[config.mk]
export PLATFORM = ihp-sg13g2
export DESIGN_NAME = dmem_req_ctrl
export DESIGN_NICKNAME = d
export VERILOG_FILES = /design/src/rtl/dmem_req_ctrl_pkg.sv /design/src/rtl/dmem_req_ctrl.sv
export SDC_FILE = /design/constraint.sdc
export NUM_CORES = 1
export LEC_CHECK = 0
export BUFFER_PORTS_ARGS = -buffer_cell sg13g2_buf_2
export CAP_MARGIN = 0
export CELL_PAD_IN_SITES_DETAIL_PLACEMENT = 0
export CELL_PAD_IN_SITES_GLOBAL_PLACEMENT = 1
export CORE_ASPECT_RATIO = 1.5
export CORE_UTILIZATION = 38
export DETAILED_ROUTE_END_ITERATION = 10
export PLACE_DENSITY_LB_ADDON = 0.1
export SETUP_SLACK_MARGIN = 0.5
export SLEW_MARGIN = 20
export SYNTH_ARGS = -nofsm -noshare
export SYNTH_HDL_FRONTEND = slang
export SYNTH_SLANG_ARGS = --single-unit
[constraint.sdc]
create_clock -name CLK -period 1.4 [get_ports CLK]
set_input_delay 0.14 -clock CLK [delete_from_list [all_inputs] [get_ports CLK]]
set_output_delay 0.14 -clock CLK [all_outputs]
set_load 0.03 [all_outputs]
[src/rtl/dmem_req_ctrl_pkg.sv]
// Shared types and default constants for the data-memory request controller.
package dmem_req_ctrl_pkg;

  typedef enum logic [1:0] {
    IDLE = 2'd0,
    WAIT = 2'd1,
    RESP = 2'd2
  } state_t;

  localparam int          DEF_TIMEOUT  = 64;
  localparam int          DEF_CNT_W    = 7;
  localparam logic [31:0] DEF_ERR_DATA = 32'h0000_0000;

endpackage

[src/rtl/dmem_req_ctrl.sv]
// Initiator side of the slow dmem handshake: latches one MEM-stage access,
// holds the pipeline until dmem reports done (or a timeout fires), then returns.
module dmem_req_ctrl
  import dmem_req_ctrl_pkg::*;
#(
  parameter int          TIMEOUT  = DEF_TIMEOUT,
  parameter int          CNT_W    = DEF_CNT_W,
  parameter logic [31:0] ERR_DATA = DEF_ERR_DATA
) (
  input  logic        CLK,
  input  logic        RST,
  input  logic        cpu_req,
  input  logic        cpu_we,
  input  logic [31:0] cpu_addr,
  input  logic [31:0] cpu_wdata,
  output logic [31:0] cpu_rdata,
  output logic        stall,
  output logic        mem_we,
  output logic        mem_re,
  output logic [31:0] mem_addr,
  output logic [31:0] mem_wdata,
  input  logic [31:0] mem_rdata,
  input  logic        mem_done,
  output logic        timeout_err,
  output state_t      dbg_state
);

  // Handshake: cpu_req is a request held until stall drops; the access is
  // accepted in IDLE, enables stay high for every WAIT cycle, and mem_done is
  // only honoured while enables are high. RESP is the enable-low recovery cycle.

  localparam logic [CNT_W-1:0] TO_LAST = CNT_W'(TIMEOUT - 1);

  state_t           state;
  logic [CNT_W-1:0] wait_cnt;
  logic             we_q;
  logic [29:0]      addr_q;
  logic [31:0]      wdata_q;

  // Byte offset is dropped: every access is a full word.
  logic unused_addr_lsb;
  assign unused_addr_lsb = ^cpu_addr[1:0];

  always_ff @(posedge CLK) begin
    if (RST) begin
      state       <= IDLE;
      wait_cnt    <= '0;
      timeout_err <= 1'b0;
      cpu_rdata   <= '0;
      we_q        <= 1'b0;
      addr_q      <= '0;
      wdata_q     <= '0;
    end else begin
      case (state)
        IDLE: begin
          if (cpu_req) begin
            we_q     <= cpu_we;
            addr_q   <= cpu_addr[31:2];
            wdata_q  <= cpu_wdata;
            wait_cnt <= '0;
            state    <= WAIT;
          end
        end
        WAIT: begin
          wait_cnt <= wait_cnt + 1'b1;
          // done takes priority over a timeout landing on the same cycle
          if (mem_done) begin
            if (!we_q) cpu_rdata <= mem_rdata;
            state <= RESP;
          end else if (wait_cnt == TO_LAST) begin
            timeout_err <= 1'b1;
            if (!we_q) cpu_rdata <= ERR_DATA;
            state <= RESP;
          end
        end
        RESP:    state <= IDLE;
        default: state <= IDLE;
      endcase
    end
  end

  assign mem_we    = (state == WAIT) & we_q;
  assign mem_re    = (state == WAIT) & ~we_q;
  assign mem_addr  = {addr_q, 2'b00};
  assign mem_wdata = wdata_q;
  assign stall     = (state == WAIT) | ((state == IDLE) & cpu_req);
  assign dbg_state = state;

endmodule
==> results of run 1 <==
## power breakdown
| group | internal (mW) | switching (mW) | total (mW) |
|---|---|---|---|
| clock network | 1.79 | 0.905 | 2.70 |
| registers | 4.26 | 0.0559 | 4.31 |
| logic | 0.670 | 0.584 | 1.25 |
## logic make-up after synthesis
kind of cell,Yosys count,share of synthesized area
XOR/XNOR,2,0.00346
multiplexers,1,0.00238
other,2,0.00173
AND/OR/NAND/NOR,195,0.190
AO/OA/AOI/OAI,104,0.113
flip-flops,105,0.612
buffers and inverters,70,0.0771
## layout make-up
type | count | share of cell area
Timing Repair Buffer | 357 | 0.324
Tie cell | 107 | 0.0511
Multi-Input combinational cell | 302 | 0.216
Clock inverter | 7 | 0.00251
Clock buffer | 25 | 0.0531
Inverter | 38 | 0.0142
Sequential cell | 105 | 0.339
## through the flow
stage | cell area [µm²] | std cells | total power, mW
floorplan | 9210 | 584 | 4.76
global placement | 10900 | 797 | 5.02
detailed placement | 11000 | 799 | 5.04
CTS | 13700 | 901 | 8.05
global route | 15200 | 941 | 8.52
finish | 15200 | 941 | 8.26
## cells in the mapped netlist
cell type  instances
nand2b_1           2
nand3_1            1
nand3b_1           1
or4_1              1
buf_2              4
nor3_1             7
buf_16             3
or2_1              1
inv_1             37
nand4_1            1
a22oi_1            2
buf_8              5
tiehi              1
nor2b_1            1
inv_4              1
dfrbpq_1         105
tielo              1
nor2_1            10
and2_1             3
nand2_1          134
a21oi_1           68
a221oi_1           1
nand2b_2           1
nor4_1             1
mux2_2             1
nand2_2           30
nor4_2             1
o21ai_1           33
xnor2_1            2
buf_1             20
## worst min path at each step
stage	from	to	slack, ps	cells past startpoint
2_1_floorplan	mem_rdata[0]	cpu_rdata[0]	230	2
3_3_place_gp	wait_cnt[5]	wait_cnt[5]	280	2
3_5_place_dp	wait_cnt[5]	wait_cnt[5]	280	2
4_1_cts	cpu_wdata[4]	mem_wdata[4]	0.07	3
5_1_grt	cpu_wdata[11]	mem_wdata[11]	2	3
6_report	cpu_wdata[23]	mem_wdata[23]	10	3
## worst register-to-register path: stages (launching register included)
cell,delay (ps)
dfrbpq_1,230
nand2_1,110
or4_1,200
a22oi_1,130
buf_8,140
buf_8,80
o21ai_1,70
## state kept, by name, indices dropped and copies added, names as in the netlist
name,count
we_q,1
cpu_rdata,32
addr_q,30
timeout_err,1
wait_cnt,7
dbg_state,2
mem_wdata,32
## metal layers
| metal | GRT usage | share of wire | up-vias |
|---|---|---|---|
| Metal5 | 0 | 0 | - |
| Metal4 | 0.000905 | 0.012 | 0 |
| Metal3 | 0.127 | 0.42 | 48 |
| Metal2 | 0.211 | 0.57 | 1945 |
| Metal1 | - | - | 2416 |
## repair_timing
item | CTS | global route
setup endpoints to repair | 100 | 107
gates resized for setup | 152 | 140
hold endpoints to repair | 42 | 25
gates cloned | 0 | 0
pin swaps | 74 | 71
hold buffers | 42 | 25
setup buffers | 28 | 15
==> out/results.ini, run 1 <==
[job]
maxCapViolations=0

[yosys]
syn_inst=479
ys_types=30
synth_largest_area_cell=dfrbpq_1
avgSynthCellArea_um2=17.5
yosys.area.top_type_share=0.612
synthesis.area_um2=8400
synth_area_leaders=dfrbpq_1 61%, nand2_1 12%, a21oi_1 7.3%, nand2_2 3.9%, o21ai_1 3.6%
seq_area_frac_synth=0.612
ys_ff_latch=105
yosysWarnings=1

[worst_setup_path]
reg2reg_slack_ps=320
cpMostUsedCell=buf_8
crit_path_max_fanout=8
critPathLaunchType=register
arrival_ps=1250
r2r_start=wait_cnt[4]
critPathTopFamily=simple AND/OR/NAND/NOR gates
crit_type=register to register
cp_num_buf_inv=2
worstPathRequired_ps=1570
slowest_delay_ps=230
crit_path_end_kind=register
cp-startpoint=wait_cnt[4]
crit_chain=nand2_1 > or4_1 > a22oi_1 > buf_8 > buf_8 > o21ai_1
cp_slowest_cell=dfrbpq_1
cp-endpoint=cpu_rdata[0]
cp.depth=6
r2r-end=cpu_rdata[0]
r2r_cells=6

[clock_tree]
clkTransAtPathRegs_ps=30
cts_tree=built
clockRootBuffer=buf_8
clock_sinks=105
htree_num_levels=4
cts_buffer_depth=2
cts_buffers=17
clk_latency_ps=300

[drt]
vias=4409
dr.pass1.iters=4
post_drt_wl_per_cell_um=23.2
wl_metal4_um=264
drtIter0Drc=148
route.metal3.wl_mm=9.22
ant_nets=0
viasPerCell=4.69
wl_metal2_mm=12.3
route.detailed.drc=0
finalWirelength_mm=21.8

[layout]
nFillCells=970
layout_common_cells=200 x buf_2, 116 x nand2_2, 105 x tiehi
nets=1029
final_common_cell=buf_2
drive_gt1_frac=0.495
area_growth_pct=81.0
multi_input_area_um2=3290
num_antenna_cells=0
seq_area_um2=5150
final_util=0.708

[floorplanning]
start_util=0.391
die-area_um2=34000
n_tap_cell=0
io_pins=203
rows=47
die_h_um=217
core_area_um2=21500
die_x_um=156

[global_routing]
antenna_found_initial=0
grt_use_total=0.0827
grt_max_degree=17
grt_pass1_wl_mm=31.7
grt_pass1_vias=4638
grt_overflow=0

[sta]
finalSetupViolations=0
worst_slew_pin_slew_ps=261
drv_fanout=1
max_clock_freq_mhz=927
setup_tns_ps=0
finalCritPeriodShare=0.770
hold_violations=0
relSlewSlack=0.896
finalMaxSlewViolations=0
rsz0062_at_grt=yes
worst_slack_ps=321
whs_ps=14.3
fin_crit_ps=1080
fin_skew_ps=5.85

[placement]
hpwl_mm=15.3
place.gp.congestion=0.586
pre_cts_ws_ps=156
port_buffers=198

[pwr]
vdd_drop_max_mv=8.32
pwr_density_cell_nw_per_um2=543
p_leak_nw=550

[run_status]
status=finished, violations left
violations=fanout limit

[min_path]
hold_class=input pin to register

Power figures use the tool's default switching activity.
==> run 2: changes to the inputs <==
==> constraint.sdc (replaced) <==
create_clock -name CLK -period 1 [get_ports CLK]
set_input_delay 0.1 -clock CLK [delete_from_list [all_inputs] [get_ports CLK]]
set_output_delay 0.1 -clock CLK [all_outputs]
set_load 0.03 [all_outputs]
==> run 2 against run 1 <==
Against the previous run:
- the run ends with fanout limit, setup timing unresolved
- first-iteration DRC count up 64%
- critical path depth is the same
- die area stayed put
- non-clock buffer count rose by 72
- combinational power rose by 58%
- hold slack better by 24 ps
- maximum frequency increased by 0.82%
==> out/results.ini, run 2 (same netlist as run 1, synthesis figures left out) <==
[job]
maxCapViolations=0  ; unchanged

[pwr]
p_seq_frac=0.516  ; -0.006
power_mw=11.9  ; +44%
intPower_mw=9.66  ; +44%
clkPwrFrac=0.318  ; -0.008
p_comb_frac=0.166  ; +0.014
p_leak_nw=516  ; -6.1%
pwr_density_cell_nw_per_um2=704  ; +29%
swShare=0.189  ; +0.00215
vdd_drop_max_mv=19.1  ; +130%
p_sw_mw=2.25  ; +46%

[worst_setup_path]
cpMostUsedCell=buf_8
crit_chain=nand3_1 > or4_1 > a22oi_1 > buf_8 > buf_8 > o21ai_1
crit_type=register to register
critPathLaunchType=register
crit_path_max_fanout=7  ; -1
slowest_delay_ps=230  ; about the same
worstPathRequired_ps=1180  ; -390 ps
cp_slowest_cell=or4_1
crit_path_end_kind=register
arrival_ps=1250  ; about the same

[floorplanning]
n_tap_cell=0  ; unchanged
rows=47  ; unchanged
die-area_um2=34000  ; unchanged
start_util=0.391  ; unchanged
die_x_um=156  ; unchanged
core_area_um2=21500  ; unchanged
io_pins=203  ; unchanged
die_h_um=217  ; unchanged

[sta]
relSlewSlack=0.897  ; about the same
setup_tns_ps=-1540  ; -1540 ps
finalCritPeriodShare=1.07  ; +0.299
max_clock_freq_mhz=935  ; +0.82%
finalMaxSlewViolations=0  ; unchanged
drv_fanout=1  ; unchanged
worst_slack_ps=-69.8  ; -391 ps
rsz0062_at_grt=yes
finalSetupViolations=40  ; +40
fin_crit_ps=1070  ; -8.80 ps
hold_violations=0  ; unchanged
fin_skew_ps=15.0  ; +9.20 ps
worst_slew_pin_slew_ps=259  ; -2.21 ps

[layout]
nets=1101  ; +7.0%
nFillCells=739  ; -24%
final_common_cell=buf_2
layout_common_cells=113 x buf_2, 111 x buf_8, 105 x tiehi
drive_gt1_frac=0.514  ; +0.0191
final_cells=1013  ; +7.7%
num_antenna_cells=0  ; unchanged
area_growth_pct=101

[placement]
dp.cells=811  ; +1.5%
hpwl_mm=16.0  ; +4.5%
pre_cts_ws_ps=-88.3  ; -244 ps
port_buffers=198  ; unchanged
place.gp.congestion=0.583  ; -0.61%

[clock_tree]
cts_buffers=17  ; unchanged
clockRootBuffer=buf_8
cts_tree=built
htree_num_levels=4  ; unchanged
clock_sinks=105  ; unchanged
cts_buffer_depth=2  ; unchanged
clkTransAtPathRegs_ps=30  ; about the same
clk_latency_ps=310  ; about the same

[min_path]
hold_class=input pin to register

[global_routing]
grt_max_degree=17  ; unchanged
grt_pass1_wl_mm=35.8  ; +13%
grt_use_total=0.0927  ; +0.0100
grt_pass1_vias=5039  ; +8.6%
grt_overflow=0  ; unchanged
antenna_found_initial=0  ; unchanged

[drt]
ant_nets=0  ; unchanged
viasPerCell=4.94  ; +5.3%
drtIter0Drc=243  ; +64%
route.detailed.drc=0  ; unchanged
dr.pass1.iters=4  ; unchanged
vias=5000  ; +13%
finalWirelength_mm=26.2  ; +20%
post_drt_wl_per_cell_um=25.9  ; +12%

[run_status]
status=finished, violations left
violations=fanout limit, setup timing

## run 2: cell count changes in the layout (fill, tap and decap cells not counted), moves of 10 or more
cell / change
dfrbpq_2: +89
dlygate4sd3_1: +28
nand2_1: +23
buf_8: +86
buf_1: +54
nand2_2: -23
buf_16: -10
dfrbpq_1: -89
buf_2: -87
## run 2: final cells by class
| class | count | area (µm²) | share of cell area |
|---|---|---|---|
| tie cells | 107 | 777 | 0.0459 |
| flip-flops and latches | 105 | 5310 | 0.314 |
| clock inverters | 7 | 38.1 | 0.00225 |
| multi-input cells | 302 | 3190 | 0.189 |
| repair buffers | 429 | 6580 | 0.389 |
| clock buffers | 25 | 807 | 0.0477 |
| inverters | 38 | 220 | 0.0130 |
## run 2: what timing repair did
action                                  in CTS  in global routing
pin swaps                                    6                 65
cloned                                       0                  0
endpoints found under the setup margin     205                205
setup buffers                               33                 42
endpoints found under the hold margin       95                  0
gates resized for setup                    248                229
hold buffers                                95                  0
## run 2: worst max-delay path, delay by kind of cell, from the launching register on
kind / cells / cell delay (ps)
simple gates: 2 / 340
buf+inv: 2 / 230
flops: 1 / 190
compound gates: 2 / 200
## run 2: worst paths after layout
path	start	end	slack, ps	depth (start not counted)
max	wait_cnt[2]	cpu_rdata[19]	-70	6
min	mem_done	dbg_state[1]	40	3
max reg2reg	wait_cnt[2]	cpu_rdata[19]	-70	6
min reg2reg	wait_cnt[5]	wait_cnt[5]	290	2
## run 2: layer usage
metal | global-route usage | part of all wire | routed length, µm | up-vias
Metal1 | - | - | - | 2562
Metal2 | 0.242 | 0.59 | 15500 | 2342
Metal3 | 0.137 | 0.38 | 10100 | 96
Metal4 | 0.00220 | 0.022 | 590 | 0
Metal5 | 0 | 0 | 0 | -
## run 2: power by group through the flow
stage	combinational (mW)	clock, mW	sequential (mW)
floorplan	0.423	0	6.27
global placement	1.00	0	6.08
detailed placement	1.01	0	6.09
CTS	1.61	3.86	6.07
global route	2.09	4.03	6.15
finish	1.97	3.79	6.14
## run 2: stage by stage
step | utilization | area [µm²] | hold WS (ps)
after floorplan | - | 9300 | 193
after global placement | 0.520 | 11200 | 264
after detailed placement | 0.520 | 11200 | 266
after CTS | 0.711 | 15300 | 34.2
after global routing | 0.788 | 16900 | 44.6
final | 0.788 | 16900 | 38.4
==> run 3: changes to the inputs <==
--- a/config.mk
+++ b/config.mk
@@ -13,6 +13,7 @@
 export CORE_UTILIZATION = 38
 export DETAILED_ROUTE_END_ITERATION = 10
 export PLACE_DENSITY_LB_ADDON = 0.1
+export REMOVE_ABC_BUFFERS = 1
 export SETUP_SLACK_MARGIN = 0.5
 export SLEW_MARGIN = 20
 export SYNTH_ARGS = -nofsm -noshare
==> constraint.sdc (replaced) <==
create_clock -name CLK -period 1.05 [get_ports CLK]
set_input_delay 0.105 -clock CLK [delete_from_list [all_inputs] [get_ports CLK]]
set_output_delay 0.105 -clock CLK [all_outputs]
set_load 0.03 [all_outputs]
==> run 3 against run 2 <==
Against the previous run:
- the flow still finishes with violations (fanout limit, setup timing)
- sequential power down 4.6%
- routed wire length is 16% higher
- critical endpoint is now cpu_rdata[22]
- critical path depth grew 1
- sequential cell count unchanged
- largest cell class unchanged
- register-to-register slack lost 30 ps
- die area is the same
- via count is 7.6% higher
- power shrank 2.3%
==> out/results.ini, run 3 (same netlist as run 1, synthesis figures left out) <==
[layout]
layout_common_cells=124 x buf_8, 121 x nand2_2, 116 x buf_1
nFillCells=621  ; -16%
multi_input_area_um2=3360  ; +5.2%
seq_area_um2=5310  ; unchanged
nets=1153  ; +4.7%
final_common_cell=buf_8
num_antenna_cells=0  ; unchanged
area_growth_pct=117
drive_gt1_frac=0.554  ; +0.0401

[floorplanning]
rows=47  ; unchanged
die_h_um=217  ; unchanged
die-area_um2=34000  ; unchanged
die_x_um=156  ; unchanged
n_tap_cell=0  ; unchanged
start_util=0.391  ; unchanged
core_area_um2=21500  ; unchanged
io_pins=203  ; unchanged

[worst_setup_path]
cp_slowest_cell=or4_1
slowest_delay_ps=230  ; about the same
crit_path_end_kind=register
worstPathRequired_ps=1220  ; +40 ps
crit_type=register to register
cpMostUsedCell=buf_8
crit_chain=nand3_1 > or4_1 > a22oi_1 > buf_8 > buf_16 > buf_8 > o21ai_1
arrival_ps=1320  ; +70 ps
crit_path_max_fanout=7  ; unchanged
critPathLaunchType=register

[sta]
finalSetupViolations=35  ; -13%
relSlewSlack=0.885  ; -0.0121
finalCritPeriodShare=1.09  ; +0.0250
finalMaxSlewViolations=0  ; unchanged
setup_tns_ps=-1930  ; -391 ps
fin_skew_ps=4.81  ; -10.2 ps
rsz0062_at_grt=yes
worst_slack_ps=-99.5  ; -29.7 ps
fin_crit_ps=1150  ; +79.7 ps
worst_slew_pin_slew_ps=289  ; +30.3 ps
max_clock_freq_mhz=870  ; -6.9%
hold_violations=0  ; unchanged
drv_fanout=1  ; unchanged

[clock_tree]
htree_num_levels=4  ; unchanged
cts_buffers=17  ; unchanged
clkTransAtPathRegs_ps=30  ; about the same
cts_tree=built
clockRootBuffer=buf_8
clk_latency_ps=300  ; about the same
clock_sinks=105  ; unchanged
cts_buffer_depth=2  ; unchanged

[placement]
port_buffers=198  ; unchanged
place.gp.congestion=0.613  ; +5.1%
hpwl_mm=16.4  ; +2.5%

[global_routing]
grt_pass1_wl_mm=41.7  ; +16%
grt_max_degree=17  ; unchanged
grt_use_total=0.110  ; +0.0177
grt_pass1_vias=5462  ; +8.4%
grt_overflow=0  ; unchanged
antenna_found_initial=0  ; unchanged

[drt]
route.detailed.drc=0  ; unchanged
route.metal3.wl_mm=11.9  ; +18%
dr.pass1.iters=6  ; +2
drtIter0Drc=267  ; +9.9%
wl_metal2_mm=17.3  ; +11%
ant_nets=0  ; unchanged
viasPerCell=5.09  ; +3.2%
finalWirelength_mm=30.3  ; +16%
vias=5382  ; +7.6%
post_drt_wl_per_cell_um=28.7  ; +11%
wl_metal4_mm=1.09  ; +84%

[pwr]
vdd_drop_max_mv=9.59  ; -50%
pwr_density_cell_nw_per_um2=638  ; -9.3%
p_leak_nw=474  ; -8.1%
power_mw=11.6  ; -2.3%

[run_status]
status=finished, violations left
violations=fanout limit, setup timing

[min_path]
hold_class=input pin to register

[job]
maxCapViolations=0  ; unchanged

## run 3: changes by cell type in the layout (fill, tap and decap cells not counted), sizes merged
cell | before | now
buf | 359 | 402
dlygate4sd3 | 95 | 96
## run 3: through the flow
stage	setup WS, ps	utilization	hold slack, ps	std cells	cell area, µm²
final	-99.5	0.848	54.9	1057	18200
after global routing	-163	0.848	35.6	1057	18200
after CTS	-80.5	0.815	24.2	1008	17500
after detailed placement	-203	0.522	267	814	11200
after global placement	8.23	0.522	263	812	11200
after floorplan	-989	-	158	552	8730
## run 3: layout make-up
cell class / instances / share of cell area
Timing Repair Buffer: 481 / 0.427
Clock buffer: 17 / 0.0411
Multi-Input combinational cell: 302 / 0.184
Inverter: 38 / 0.0118
Clock inverter: 7 / 0.00209
Tie cell: 107 / 0.0426
Sequential cell: 105 / 0.292
## run 3: layer usage
| metal | track usage | share of wire | vias up |
|---|---|---|---|
| Metal5 | 0 | 0.00069 | - |
| Metal4 | 0.000517 | 0.036 | 5 |
| Metal3 | 0.155 | 0.39 | 167 |
| Metal2 | 0.300 | 0.57 | 2553 |
| Metal1 | - | - | 2657 |
## run 3: worst paths after layout
kind	cells after the start	to	slack [ps]	from
setup / recovery	7	cpu_rdata[22]	-100	wait_cnt[2]
setup reg to reg	7	cpu_rdata[22]	-100	wait_cnt[2]
hold reg to reg	2	wait_cnt[5]	310	wait_cnt[5]
hold / removal	4	dbg_state[0]	50	mem_done
## run 3: worst max-delay path: cells and delay by family (launching register included)
family | cells | cell delay [ps]
buffers and inverters | 3 | 270
AND/OR/NAND/NOR | 2 | 360
AO/OA/AOI/OAI | 2 | 210
flip-flops | 1 | 180
## run 3: what timing repair did
action	CTS	global route
pin swaps	110	73
setup buffers	74	49
cloned	0	0
hold buffers	96	0
hold endpoints to repair	96	0
endpoints found under the setup margin	205	205
gates resized for setup	538	54
## run 3: power by group
group / switching, mW / total [mW] / internal (mW)
sequential: 0.122 / 5.86 / 5.74
combinational: 0.928 / 2.25 / 1.33
clock: 1.22 / 3.52 / 2.30
total: 2.27 / 11.6 / 9.36
